[config.mk]
export PLATFORM = asap7
export DESIGN_NAME = pipelined_decode_stage
export DESIGN_NICKNAME = d
export VERILOG_FILES = /design/src/rtl/pipelined_decode_stage.sv
export SDC_FILE = /design/constraint.sdc
export NUM_CORES = 1
export LEC_CHECK = 0
export BUFFER_PORTS_ARGS = -buffer_cell BUFx2_ASAP7_75t_R
export CORE_MARGIN = 2
export CORE_UTILIZATION = 49
export CORNER = TC
export CTS_BUF_LIST = BUFx4_ASAP7_75t_R BUFx8_ASAP7_75t_R
export DETAILED_ROUTE_END_ITERATION = 10
export PLACE_DENSITY = 0.7
export SLEW_MARGIN = 10
export SYNTH_ARGS = -nofsm -noshare
export SYNTH_HDL_FRONTEND = slang
export SYNTH_SLANG_ARGS = --single-unit
export TNS_END_PERCENT = 5
[constraint.sdc]
# times in ps, capacitances in fF
create_clock -name clk -period 730 [get_ports clk]
set_clock_uncertainty 20 [all_clocks]
set_input_delay 36.5 -clock clk [delete_from_list [all_inputs] [get_ports clk]]
set_output_delay 36.5 -clock clk [all_outputs]
set_load 1 [all_outputs]
[src/rtl/pipelined_decode_stage.sv]
// -----------------------------------------------------------------------------
// pipelined_decode_stage
//
// Single-entry decode stage: decodes a 3-bit opcode into datapath controls,
// reads two operands from an internal register file (with write-through
// bypass), extends the immediate, and registers everything behind a
// valid/ready handshake. A load in the output register whose destination is
// a source of the incoming instruction causes a one-cycle bubble.
//
// Ports
//   clk, reset         rising-edge clock, asynchronous active-low reset
//   in_valid/in_ready  upstream handshake, instruction bus
//   flush              synchronous kill of the output register and the input
//   wr_en/addr/data    register-file writeback port
//   out_valid/ready    downstream handshake
//   out_*              registered decode results
//   bubble_cnt         saturating count of inserted load-use bubbles
// -----------------------------------------------------------------------------
module pipelined_decode_stage #(
    parameter int  DATA_W     = 16,
    parameter int  REG_CNT    = 8,
    parameter int  INSTR_W    = 16,
    parameter int  IMM_W      = 8,
    parameter int  IMM_SIGNED = 1,
    localparam int REG_AW     = $clog2(REG_CNT)
) (
    input  logic               clk,
    input  logic               reset,
    input  logic               in_valid,
    output logic               in_ready,
    input  logic [INSTR_W-1:0] instruction,
    input  logic               flush,
    input  logic               wr_en,
    input  logic [REG_AW-1:0]  wr_addr,
    input  logic [DATA_W-1:0]  wr_data,
    output logic               out_valid,
    input  logic               out_ready,
    output logic               out_mem_read,
    output logic               out_mem_write,
    output logic               out_wb,
    output logic               out_dest_sel,
    output logic               out_use_imm,
    output logic [1:0]         out_alu_op,
    output logic [REG_AW-1:0]  out_rd,
    output logic [DATA_W-1:0]  out_rs1_data,
    output logic [DATA_W-1:0]  out_rs2_data,
    output logic [DATA_W-1:0]  out_imm,
    output logic [15:0]        bubble_cnt
);

    typedef enum logic [2:0] {
        OP_NOP = 3'b000,
        OP_ADD = 3'b001,
        OP_SUB = 3'b010,
        OP_AND = 3'b011,
        OP_OR  = 3'b100,
        OP_LDM = 3'b101,
        OP_LD  = 3'b110,
        OP_ST  = 3'b111
    } opcode_t;

    typedef struct packed {
        logic [1:0] alu_op;
        logic       wb;
        logic       dest_sel;
        logic       mem_read;
        logic       mem_write;
        logic       use_imm;
        logic       reads_rs1;
        logic       reads_rs2;
    } ctrl_t;

    // Contents of the output register; an all-zero value is an empty slot.
    typedef struct packed {
        logic              valid;
        logic [1:0]        alu_op;
        logic              wb;
        logic              dest_sel;
        logic              mem_read;
        logic              mem_write;
        logic              use_imm;
        logic [REG_AW-1:0] rd;
        logic [DATA_W-1:0] rs1_data;
        logic [DATA_W-1:0] rs2_data;
        logic [DATA_W-1:0] imm;
    } stage_t;

    // ------------------------------------------------------------------
    // Instruction fields. rs1 and rd share one field.
    // ------------------------------------------------------------------
    opcode_t           opcode;
    logic [REG_AW-1:0] rs1;
    logic [REG_AW-1:0] rs2;
    logic [IMM_W-1:0]  imm_raw;
    logic [DATA_W-1:0] imm_ext;

    assign opcode  = opcode_t'(instruction[INSTR_W-1 -: 3]);
    assign rs1     = instruction[INSTR_W-4 -: REG_AW];
    assign rs2     = instruction[INSTR_W-4-REG_AW -: REG_AW];
    assign imm_raw = instruction[IMM_W-1:0];

    generate
        if (IMM_W < DATA_W) begin : g_imm_ext
            logic fill_bit;
            assign fill_bit = (IMM_SIGNED != 0) ? imm_raw[IMM_W-1] : 1'b0;
            assign imm_ext  = {{(DATA_W-IMM_W){fill_bit}}, imm_raw};
        end else begin : g_imm_full
            assign imm_ext = imm_raw;
        end
    endgenerate

    // ------------------------------------------------------------------
    // Decode
    // ------------------------------------------------------------------
    ctrl_t ctrl;

    // NOTE: every signal assigned in always_comb gets a default first so no
    // path leaves it unassigned, which would infer a latch.
    always_comb begin
        ctrl = '0;
        unique case (opcode)
            OP_NOP: ctrl = '0;
            OP_ADD: begin
                ctrl.alu_op    = 2'b00;
                ctrl.wb        = 1'b1;
                ctrl.dest_sel  = 1'b1;
                ctrl.reads_rs1 = 1'b1;
                ctrl.reads_rs2 = 1'b1;
            end
            OP_SUB: begin
                ctrl.alu_op    = 2'b01;
                ctrl.wb        = 1'b1;
                ctrl.dest_sel  = 1'b1;
                ctrl.reads_rs1 = 1'b1;
                ctrl.reads_rs2 = 1'b1;
            end
            OP_AND: begin
                ctrl.alu_op    = 2'b10;
                ctrl.wb        = 1'b1;
                ctrl.dest_sel  = 1'b1;
                ctrl.reads_rs1 = 1'b1;
                ctrl.reads_rs2 = 1'b1;
            end
            OP_OR: begin
                ctrl.alu_op    = 2'b11;
                ctrl.wb        = 1'b1;
                ctrl.dest_sel  = 1'b1;
                ctrl.reads_rs1 = 1'b1;
                ctrl.reads_rs2 = 1'b1;
            end
            OP_LDM: begin
                ctrl.wb        = 1'b1;
                ctrl.dest_sel  = 1'b1;
                ctrl.use_imm   = 1'b1;
            end
            OP_LD: begin
                ctrl.wb        = 1'b1;
                ctrl.mem_read  = 1'b1;
                ctrl.reads_rs1 = 1'b1;
            end
            OP_ST: begin
                ctrl.mem_write = 1'b1;
                ctrl.reads_rs1 = 1'b1;
                ctrl.reads_rs2 = 1'b1;
            end
            default: ctrl = '0;
        endcase
    end

    // ------------------------------------------------------------------
    // Register file: two combinational read ports, one write port.
    // ------------------------------------------------------------------
    logic [DATA_W-1:0] regs [REG_CNT];

    // NOTE: the register file is cleared by reset because its contents are
    // architecturally visible as zero after reset; this makes it flops, not
    // a RAM macro.
    always_ff @(posedge clk or negedge reset) begin
        if (!reset) begin
            for (int i = 0; i < REG_CNT; i++) begin
                regs[i] <= '0;
            end
        end else if (wr_en) begin
            // NOTE: sequential state uses non-blocking assignments so every
            // flop samples pre-edge values regardless of block ordering.
            regs[wr_addr] <= wr_data;
        end
    end

    // A write in the same cycle is forwarded so a dependent instruction sees
    // the new value without waiting for the edge.
    logic [DATA_W-1:0] rs1_data;
    logic [DATA_W-1:0] rs2_data;

    assign rs1_data = (wr_en && (wr_addr == rs1)) ? wr_data : regs[rs1];
    assign rs2_data = (wr_en && (wr_addr == rs2)) ? wr_data : regs[rs2];

    // ------------------------------------------------------------------
    // Handshake and load-use hazard
    // ------------------------------------------------------------------
    stage_t stage_q;
    stage_t stage_d;
    logic   adv;
    logic   hazard;

    assign adv    = !stage_q.valid || out_ready;
    assign hazard = in_valid && stage_q.valid && stage_q.mem_read &&
                    ((ctrl.reads_rs1 && (stage_q.rd == rs1)) ||
                     (ctrl.reads_rs2 && (stage_q.rd == rs2)));

    assign in_ready = adv && !hazard && !flush;

    // Flush wins over everything; a bubble, an idle cycle and a flush all
    // leave a fully cleared slot so stale controls can never leak out.
    always_comb begin
        stage_d = stage_q;
        if (flush) begin
            stage_d = '0;
        end else if (adv) begin
            if (hazard || !in_valid) begin
                stage_d = '0;
            end else begin
                stage_d.valid     = 1'b1;
                stage_d.alu_op    = ctrl.alu_op;
                stage_d.wb        = ctrl.wb;
                stage_d.dest_sel  = ctrl.dest_sel;
                stage_d.mem_read  = ctrl.mem_read;
                stage_d.mem_write = ctrl.mem_write;
                stage_d.use_imm   = ctrl.use_imm;
                stage_d.rd        = rs1;
                stage_d.rs1_data  = rs1_data;
                stage_d.rs2_data  = rs2_data;
                stage_d.imm       = imm_ext;
            end
        end
    end

    always_ff @(posedge clk or negedge reset) begin
        if (!reset) begin
            stage_q <= '0;
        end else begin
            stage_q <= stage_d;
        end
    end

    // Bubbles are counted only when one is actually inserted (not on flush).
    always_ff @(posedge clk or negedge reset) begin
        if (!reset) begin
            bubble_cnt <= '0;
        end else if (!flush && adv && hazard && (bubble_cnt != 16'hFFFF)) begin
            bubble_cnt <= bubble_cnt + 16'd1;
        end
    end

    assign out_valid     = stage_q.valid;
    assign out_alu_op    = stage_q.alu_op;
    assign out_wb        = stage_q.wb;
    assign out_dest_sel  = stage_q.dest_sel;
    assign out_mem_read  = stage_q.mem_read;
    assign out_mem_write = stage_q.mem_write;
    assign out_use_imm   = stage_q.use_imm;
    assign out_rd        = stage_q.rd;
    assign out_rs1_data  = stage_q.rs1_data;
    assign out_rs2_data  = stage_q.rs2_data;
    assign out_imm       = stage_q.imm;

endmodule

After elaboration in Yosys (flattened, before gate mapping)
Index checks and enable logic that the tools add are counted.
{"block": "totals", "input_bits": 41, "word_cells": 87, "ff_bits": 203}
{"block": "classes", "n_mux": 22, "eq_ne": 12, "n_reduce_logical": 25, "order_cmp": 4, "bitwise_logic": 3, "addsub": 1}
{"cell": "59-bit 2-to-1 mux", "n": 3}
{"cell": "128-bit bitwise mux", "n": 1}
{"cell": "16-bit 2-to-1 mux", "n": 7}
{"cell": "16-bit binary-select mux with 3-bit select", "n": 2}
{"cell": "16-bit demux with 3-bit select", "n": 1}
{"cell": "16-bit by 1-bit adder with 16-bit output (second input constant)", "n": 1}
{"cell": "16-bit != test (second input constant)", "n": 1}
{"cell": "1-bit logical AND", "n": 13}
{"cell": "3-bit equality test", "n": 4}
{"cell": "3-bit equality test (second input constant)", "n": 4}
{"cell": "4-bit greater-or-equal comparator (second input constant)", "n": 3}
{"cell": "3-bit NOT with 4-bit output", "n": 3}
{"cell": "6-bit OR reduction", "n": 2}
{"cell": "5-bit OR reduction", "n": 2}
{"cell": "1-bit 2-to-1 mux", "n": 7}
{"cell": "3-bit by 2-bit equality test with 1-bit output (second input constant)", "n": 2}
{"cell": "2-bit case mux with 3 select lines", "n": 1}
{"cell": "1-bit zero test", "n": 4}
{"cell": "4-bit by 1-bit less-than comparator with 1-bit output (second input constant)", "n": 1}
{"cell": "3-bit by 1-bit equality test with 1-bit output (second input constant)", "n": 1}
{"cell": "1-bit logical OR", "n": 3}
{"cell": "2-bit nonzero test", "n": 1}

Depth between registers and ports, before layout
Gate-level depths: netlist of run 1.
{"block": "depth", "word_depth": 10, "mapped_depth": 9}

Least setup slack after synthesis of run 1
OpenSTA, ideal clock, no wires.
{"block": "synth_path", "kind": "reg2reg", "start": "register stage_q, in the netlist out_rd[0]", "end": "register stage_q, in the netlist out_rs1_data[0]", "stages_incl_launch_ff": 9, "required_ps": 689.1, "setup_ps": 20.9, "slack_ps": 394.9, "period_less_slack_ps": 335.1, "t_arrival_ps": 294.2, "cell_sequence": "DFFASRHQNx1 > XOR2x2 > OA211x2 > AO32x2 > NAND3x2 > AND3x4 > BUFx12f > BUFx12f > AO32x2"}
{"block": "synth_between", "elab_chain_cells": 8}
{"element": "from (decl)", "line_no": "201", "source": "stage_t stage_q;"}
{"element": "from (signal assigned)", "line_no": "242", "source": "stage_q <= stage_d;"}
{"element": "3-bit equality test, on equally long branches", "line_no": "208, 209"}
{"element": "1-bit logical AND, on equally long branches", "line_no": "208, 209"}
{"element": "1-bit logical OR (*)", "line_no": "208", "source": "((ctrl.reads_rs1 && (stage_q.rd == rs1)) ||"}
{"element": "1-bit logical AND (*)", "line_no": "207", "source": "assign hazard = in_valid && stage_q.valid && stage_q.mem_read &&"}
{"element": "1-bit logical OR (*)", "line_no": "220", "source": "if (hazard || !in_valid) begin"}
{"element": "59-bit 2-to-1 mux (*)", "line_no": "220"}
{"element": "59-bit 2-to-1 mux (*)", "line_no": "219", "source": "end else if (adv) begin"}
{"element": "59-bit 2-to-1 mux (*)", "line_no": "217", "source": "if (flush) begin"}
Mark *: on every way between the ends. The rest lies on a longest branch, timed or not. The select of a mux whose other input is x is not followed.
A chain may end at the register's enable or synchronous reset.

Final worst setup path of run 1
{"block": "layout_path", "start": "input instruction[11]", "end": "register stage_q, in the netlist out_rs1_data[1]"}
{"block": "layout_between", "elab_chain_cells": 8}
{"element": "from (decl)", "line_no": "31", "source": "input logic [INSTR_W-1:0] instruction,"}
{"element": "3-bit NOT with 4-bit output (implied by the code) or 3-bit equality test (tied branches)", "line_no": "195, 208"}
{"element": "16-bit binary-select mux with 3-bit select or 1-bit logical AND (tied branches)", "line_no": "195, 208"}
{"element": "16-bit 2-to-1 mux (implied by the code) or 1-bit logical OR (tied branches)", "line_no": "195, 208"}
{"element": "16-bit 2-to-1 mux (implied by the code) or 1-bit logical AND (tied branches)", "line_no": "195, 207"}
{"element": "16-bit 2-to-1 mux or 1-bit logical OR (tied branches)", "line_no": "195, 220"}
{"element": "59-bit 2-to-1 mux (*)", "line_no": "220"}
{"element": "59-bit 2-to-1 mux (*)", "line_no": "219"}
{"element": "59-bit 2-to-1 mux (*)", "line_no": "217"}
Marks and branches as above.

==> impl_metrics.ini, run 1 <==
[cts]
clock_latency_ps = 85
cts_tree = done
cts_num_sinks = 195
clk_pin_slew_worst_paths_ps = 20
clockRootBuffer = BUFx4
cts_buffer_depth = 2
cts_htree_levels = 4
cts_inserted_buffers = 17

[routing]
wl_per_cell_um = 2.517
drc = 0
dr.pass1.iters = 4
via_count = 12610
vias_per_cell = 7.517
m3_length_mm = 2.137
route.m4.wl_um = 488
drt_iter0_markers = 397
detail-route-antenna-nets = 0
finalWirelength_mm = 4.221
wl_m2_mm = 1.439

[sta]
grt_setup_unrepaired = false
drv_slew = 0
slew_headroom = 0.09932
hold_viol = 0
setup_ws_ps = 248.0
tightest_slew_ps = 288.2
setup_violations = 0
fmax_ghz = 2.075
fin_crit_ps = 482.0
finalSetupTns_ps = 0
finalCritPeriodShare = 0.6603

[global_route]
grt.overflow.total = 0
grt_pass1_wl_mm = 6.374
grt_max_degree = 96
grt_pass1_vias = 11020
gr-usage-all-layers = 0.1001

[worst_setup_path]
cp_top_family = buffers and inverters
cp_slowest_stage_delay_ps = 169
crit_chain = BUFx2 > INVx2 > AO21x1 > OR3x1 > OA211x2 > NAND2x1 > AO32x2
worst-path-max-fanout = 68
cp.required_ps = 770
crit_path_start_kind = input pin
endpoint_kind = flip-flop
cp_num_buf_inv = 2
crit_slowest_cell = INVx2
crit_type = input pin to flip-flop
cp_data_arrival_time_ps = 522

[placed_design]
hpwl_mm = 2.586
pre_cts_slack_ps = 198.0
numPortBuffers = 116
gp_congestion = 0.5811

[floorplan]
die_y_um = 22.39
initial_utilization = 0.5006
io_pins = 117
dieArea_sq_um = 501.4
die_w_um = 22.39
core_sq_um = 331.2
rows = 67

[run]
maxCapViolCount = 0

[synthesis]
synth_area_leaders = DFFASRHQNx1 (45%), AO21x1 (12%), AND2x2 (6.9%)
syn_avg_cell_area_sq_um = 0.1375
syn-cell-area_sq_um = 165.8
async_flop_share = 1.000
ys_types = 34
yosysSeqAreaShare = 0.4459
synth-seq-cells = 195
synth_comb_area_leader = compound AO/OA/AOI/OAI gates
yosysTopAreaCell = DFFASRHQNx1
synth-simple-area-share = 0.2250
syn_inst = 1206
synth_warnings = 1
synthFlopType = DFFASRHQNx1
synth_adder_area_share = 0
synth.top_cell.area_share = 0.4459
synth_compound_area_frac = 0.2325
synth_xor_area_frac = 0.02181

[cells_and_area]
layout.cells.most_common = AO21x1
regArea_sq_um = 73.92
multi_input_area_sq_um = 79.45
fin_nets = 1571
drive_above_1_share = 0.3655
insertedDiodeCount = 0
nFillCells = 1768
syn_to_final_growth_pct = 14.79
layout_common_cells = AO21x1 (224), BUFx2 (206), DFFASRHQNx1 (195), TIEHIx1 (195), AND2x2 (131)

[power_and_ir_drop]
power.density_mw_per_mm2 = 4325
ir_drop_v = 0.001552
p_leak_nw = 129.5

[status]
status = finished, final reports clean

[hold_path]
hold_path_class = input pin to flip-flop
==> metrics by stage <==
stage               utilization  std cells  total power [W]  hold slack, ps  cell area [sq um]
floorplan                     -       1400        0.0005698          -4.663              174.3
global placement         0.5410       1553        0.0006034           38.68              179.1
detailed placement       0.5410       1553        0.0006054           40.60              179.1
CTS                      0.5724       1667        0.0008224          0.2780              189.6
global route             0.5746       1677        0.0008490          0.1186              190.3
finish                   0.5746       1677        0.0008231           3.619              190.3
==> layer usage <==
| metal | global-route usage | up-vias | share of wire |
|---|---|---|---|
| M1 | - | 4521 | - |
| M2 | 0.2252 | 7007 | 0.34 |
| M3 | 0.2083 | 943 | 0.51 |
| M4 | 0.02829 | 133 | 0.12 |
| M5 | 0.02501 | 2 | 0.037 |
| M6 | 0 | 0 | 0 |
| M7 | 0 | - | 0 |
==> sequential cells by signal, indices dropped and copies added (netlist names) <==
signal,cells
out_mem_read,1
bubble_cnt,16
out_wb,1
out_mem_write,1
regs,128
out_rd,3
out_dest_sel,1
out_rs2_data,16
out_alu_op,2
out_rs1_data,16
out_valid,1
out_imm,8
out_use_imm,1
==> synthesized netlist by cell type (5+ instances only) <==
| library cell | instances |
|---|---|
| OA22x2 | 32 |
| AOI21x1 | 5 |
| OR2x2 | 34 |
| AND2x2 | 131 |
| NAND2x1 | 74 |
| AO21x1 | 224 |
| AND4x1 | 6 |
| OA21x2 | 34 |
| XNOR2x1 | 6 |
| INVx1 | 82 |
| AND3x1 | 6 |
| AO32x2 | 21 |
| NOR2x1 | 104 |
| DFFASRHQNx1 | 195 |
| OR3x1 | 37 |
| BUFx2 | 104 |
| OR4x1 | 9 |
| AO32x1 | 30 |
| XOR2x2 | 13 |
| OA211x2 | 33 |
==> worst paths after layout <==
path,endpoint,cells after the start,slack (ps),start
worst max-delay path,out_rs1_data[1],7,248,instruction[11]
worst min-delay path,out_alu_op[1],5,4,instruction[14]
worst max register to register,out_wb,7,349,out_rd[0]
worst min register to register,bubble_cnt[15],1,40,bubble_cnt[15]
max in group asynchronous,regs[117],5,594,reset
min in group asynchronous,bubble_cnt[13],5,4,reset
==> cell families (layout without fill, tap and decap cells) <==
logic type                Yosys count  in the layout
AOI/OAI and AO/OA                 380            380
buffers and inverters             193            336
and+or+nand+nor                   415            415
DFF                               195            195
xor gates and xnor gates           22             22
other                               1            195
==> power breakdown <==
group | switching [W] | internal (W) | total (W)
combinational | 0.000106 | 0.000145 | 0.000251
sequential | 0.0000448 | 0.000315 | 0.000360
clock | 0.000117 | 0.0000951 | 0.000213
==> worst min-delay path, delay by kind of cell <==
kind	cells	cell delay [ps]
buffers and inverters	2	34
and+or+nand+nor	2	26
AOI/OAI and AO/OA	1	24
==> what timing repair did <==
action | 4_1_cts | 5_1_grt
hold endpoints to repair | 273 | 14
hold buffers | 82 | 10
setup buffers | 0 | 0
==> area by class of cell <==
cell class | instances | share of cell area
tap | 134 | 0.02053
timing repair buffer | 222 | 0.08688
sequential | 195 | 0.3884
clock inverter | 12 | 0.005210
multi-input combinational | 817 | 0.4175
inverter | 82 | 0.01900
tie | 195 | 0.04482
clock buffer | 20 | 0.01762
Note: power is estimated with default switching activity, not from simulation.
==> run 2: changes to the inputs <==
--- a/config.mk
+++ b/config.mk
@@ -5,13 +5,14 @@
 export SDC_FILE = /design/constraint.sdc
 export NUM_CORES = 1
 export LEC_CHECK = 0
+export ABC_AREA = 1
 export BUFFER_PORTS_ARGS = -buffer_cell BUFx2_ASAP7_75t_R
 export CORE_MARGIN = 2
 export CORE_UTILIZATION = 49
 export CORNER = TC
 export CTS_BUF_LIST = BUFx4_ASAP7_75t_R BUFx8_ASAP7_75t_R
 export DETAILED_ROUTE_END_ITERATION = 10
-export PLACE_DENSITY = 0.7
+export PLACE_DENSITY = 0.72
 export SLEW_MARGIN = 10
 export SYNTH_ARGS = -nofsm -noshare
 export SYNTH_HDL_FRONTEND = slang
==> constraint.sdc (replaced) <==
# times in ps, capacitances in fF
create_clock -name clk -period 390 [get_ports clk]
set_clock_uncertainty 20 [all_clocks]
set_input_delay 19.5 -clock clk [delete_from_list [all_inputs] [get_ports clk]]
set_output_delay 19.5 -clock clk [all_outputs]
set_load 1 [all_outputs]
==> run 2 against run 1 <==
Effect of this change: first-iteration DRC count is 36% lower; non-clock buffer count increased by 75; worst hold slack lost 0.53 ps; cell count is 14% higher; sequential power up 79%; design area grew 13%; sequential cell count stayed put; combinational power is 95% higher; sequential share of layout area fell by 4.4 points; count of clock-buffer cells in the layout down 1; critical path type is now flip-flop to output pin; largest power group unchanged.
==> impl_metrics.ini, run 2 <==
[worst_setup_path]
crit_path_start_kind = flip-flop
endpoint_kind = output pin
crit_type = flip-flop to output pin
cp_data_arrival_time_ps = 312
worst-path-max-fanout = 6
cp.required_ps = 351
r2r_setup_slack_ps = 50

[cts]
cts_inserted_buffers = 17
clock_latency_ps = 84
clockRootBuffer = BUFx4
cts_buffer_depth = 2
cts_num_sinks = 195
cts_tree = done
cts_htree_levels = 4
postCtsSetupRepairBufs = 0
clk_pin_slew_worst_paths_ps = 20

[cells_and_area]
fin_nets = 1800
layout.cells.most_common = BUFx2
largest_reg_flops = 128
final_cells = 1911
regMostFlops = regs
insertedDiodeCount = 0
layout_common_cells = BUFx2 (262), DFFASRHQNx1 (195), TIEHIx1 (195)
regArea_sq_um = 73.92
syn_to_final_growth_pct = 17.54
nFillCells = 1873
multi_input_area_sq_um = 93.15
drive_above_1_share = 0.3117

[routing]
drt_iter0_markers = 253
detail-route-antenna-nets = 0
drc = 0
wl_per_cell_um = 2.359
dr.pass1.iters = 4
vias_per_cell = 7.278
finalWirelength_mm = 4.509
via_count = 13910

[global_route]
grt_max_degree = 67
grt_pass1_wl_mm = 6.887
grt_pass1_vias = 12100
grt.overflow.total = 0
gr-usage-all-layers = 0.09983

[synthesis]
yosysTopAreaCell = DFFASRHQNx1
synth_area_leaders = DFFASRHQNx1 (41%), OA21x2 (11%), AO21x1 (8.1%)
syn-cell-area_sq_um = 182.4
synth.top_cell.area_share = 0.4053
synth-seq-cells = 195
async_flop_share = 1.000
yosysSeqAreaShare = 0.4053
synth_warnings = 1
syn_avg_cell_area_sq_um = 0.1344
synth_common_cells = DFFASRHQNx1 (195), OA21x2 (191), AO21x1 (169)
syn_inst = 1357
ys_types = 29
yosysMostFrequentCell = DFFASRHQNx1
synthFlopType = DFFASRHQNx1

[sta]
drv_slew = 0
slew_headroom = 0.5135
hold_viol = 0
tightest_slew_ps = 155.7
setup_violations = 0
fmax_ghz = 2.849
fin_crit_ps = 351.1
finalCritPeriodShare = 0.9002
grt_setup_unrepaired = false
finalSetupTns_ps = 0

[placed_design]
hpwl_mm = 2.926
dp.cells = 1732
gp_congestion = 0.5791
numPortBuffers = 116

[floorplan]
dieArea_sq_um = 542.6
die_y_um = 23.29
core_sq_um = 363.3
rows = 70
io_pins = 117
initial_utilization = 0.5020
die_w_um = 23.29

[power_and_ir_drop]
ir_drop_v = 0.002793
p_leak_nw = 145.3
power.density_mw_per_mm2 = 7141

[status]
status = finished, final reports clean

[hold_path]
hold_path_class = input pin to flip-flop

[run]
maxCapViolCount = 0
-- run 2: path summary, 6_finish.rpt --
| check | endpoint | cells after the start | startpoint |
|---|---|---|---|
| setup / recovery | in_ready | 6 | out_rd[1] |
| hold / removal | regs[119] | 5 | wr_data[7] |
| setup reg to reg | out_rd[2] | 9 | out_rd[1] |
| hold reg to reg | bubble_cnt[15] | 1 | bubble_cnt[15] |
| max in group asynchronous | out_imm[5] | 6 | reset |
| min in group asynchronous | out_rs1_data[9] | 6 | reset |
-- run 2: logic make-up after synthesis --
logic type / share of synthesized area
AOI/OAI and AO/OA: 0.3091
xor gates and xnor gates: 0.01783
buffers and inverters: 0.08377
DFF: 0.4053
other: 0.0002398
and+or+nand+nor: 0.1838
-- run 2: timing repair --
| action | CTS | global route |
|---|---|---|
| setup endpoints to repair | 0 | 0 |
| hold endpoints to repair | 260 | 0 |
| hold buffers | 148 | 0 |
-- run 2: critical path: stages, from the launching register on --
cell,delay (ps)
DFFASRHQNx1,69
XNOR2x2,42
NOR2x1,13
NAND2x1,13
AOI21x1,38
NOR2x2,26
BUFx2,27
-- run 2: final cells by class --
cell class              count  area share
multi-input cells         907      0.4345
flip-flops and latches    195      0.3448
repair buffers            297      0.1069
tie cells                 195     0.03979
inverters                 146     0.03013
well taps                 140     0.01904
clock buffers              19     0.01449
clock inverters            12     0.01034
-- run 2: power by group --
part | switching, W | leakage [nW] | internal (W) | total (W)
clock | 0.000228 | 5.60 | 0.000170 | 0.000398
combinational | 0.000252 | 107 | 0.000239 | 0.000490
sequential | 0.0000724 | 32.5 | 0.000570 | 0.000643
-- run 2: routing by layer --
metal  GRT usage  wire length, um
M2        0.2468             1683
M7             0                0
M4       0.02592              582
M3        0.1946             2133
M6             0                0
M5       0.02013              110
-- run 2: per-stage QoR --
stage                     total power [W]  instance area, sq um  setup WS, ps  utilization  hold WS [ps]
after floorplan                  0.001030                 190.9         73.03            -        -21.66
final                            0.001531                 214.4         38.94       0.5900         3.086
after global placement           0.001103                 198.2         67.07       0.5454         22.22
after detailed placement         0.001107                 198.2         62.22       0.5454         22.47
after CTS                        0.001531                 214.4         35.06       0.5900        0.2229
after global routing             0.001580                 214.4         23.77       0.5900        0.1475
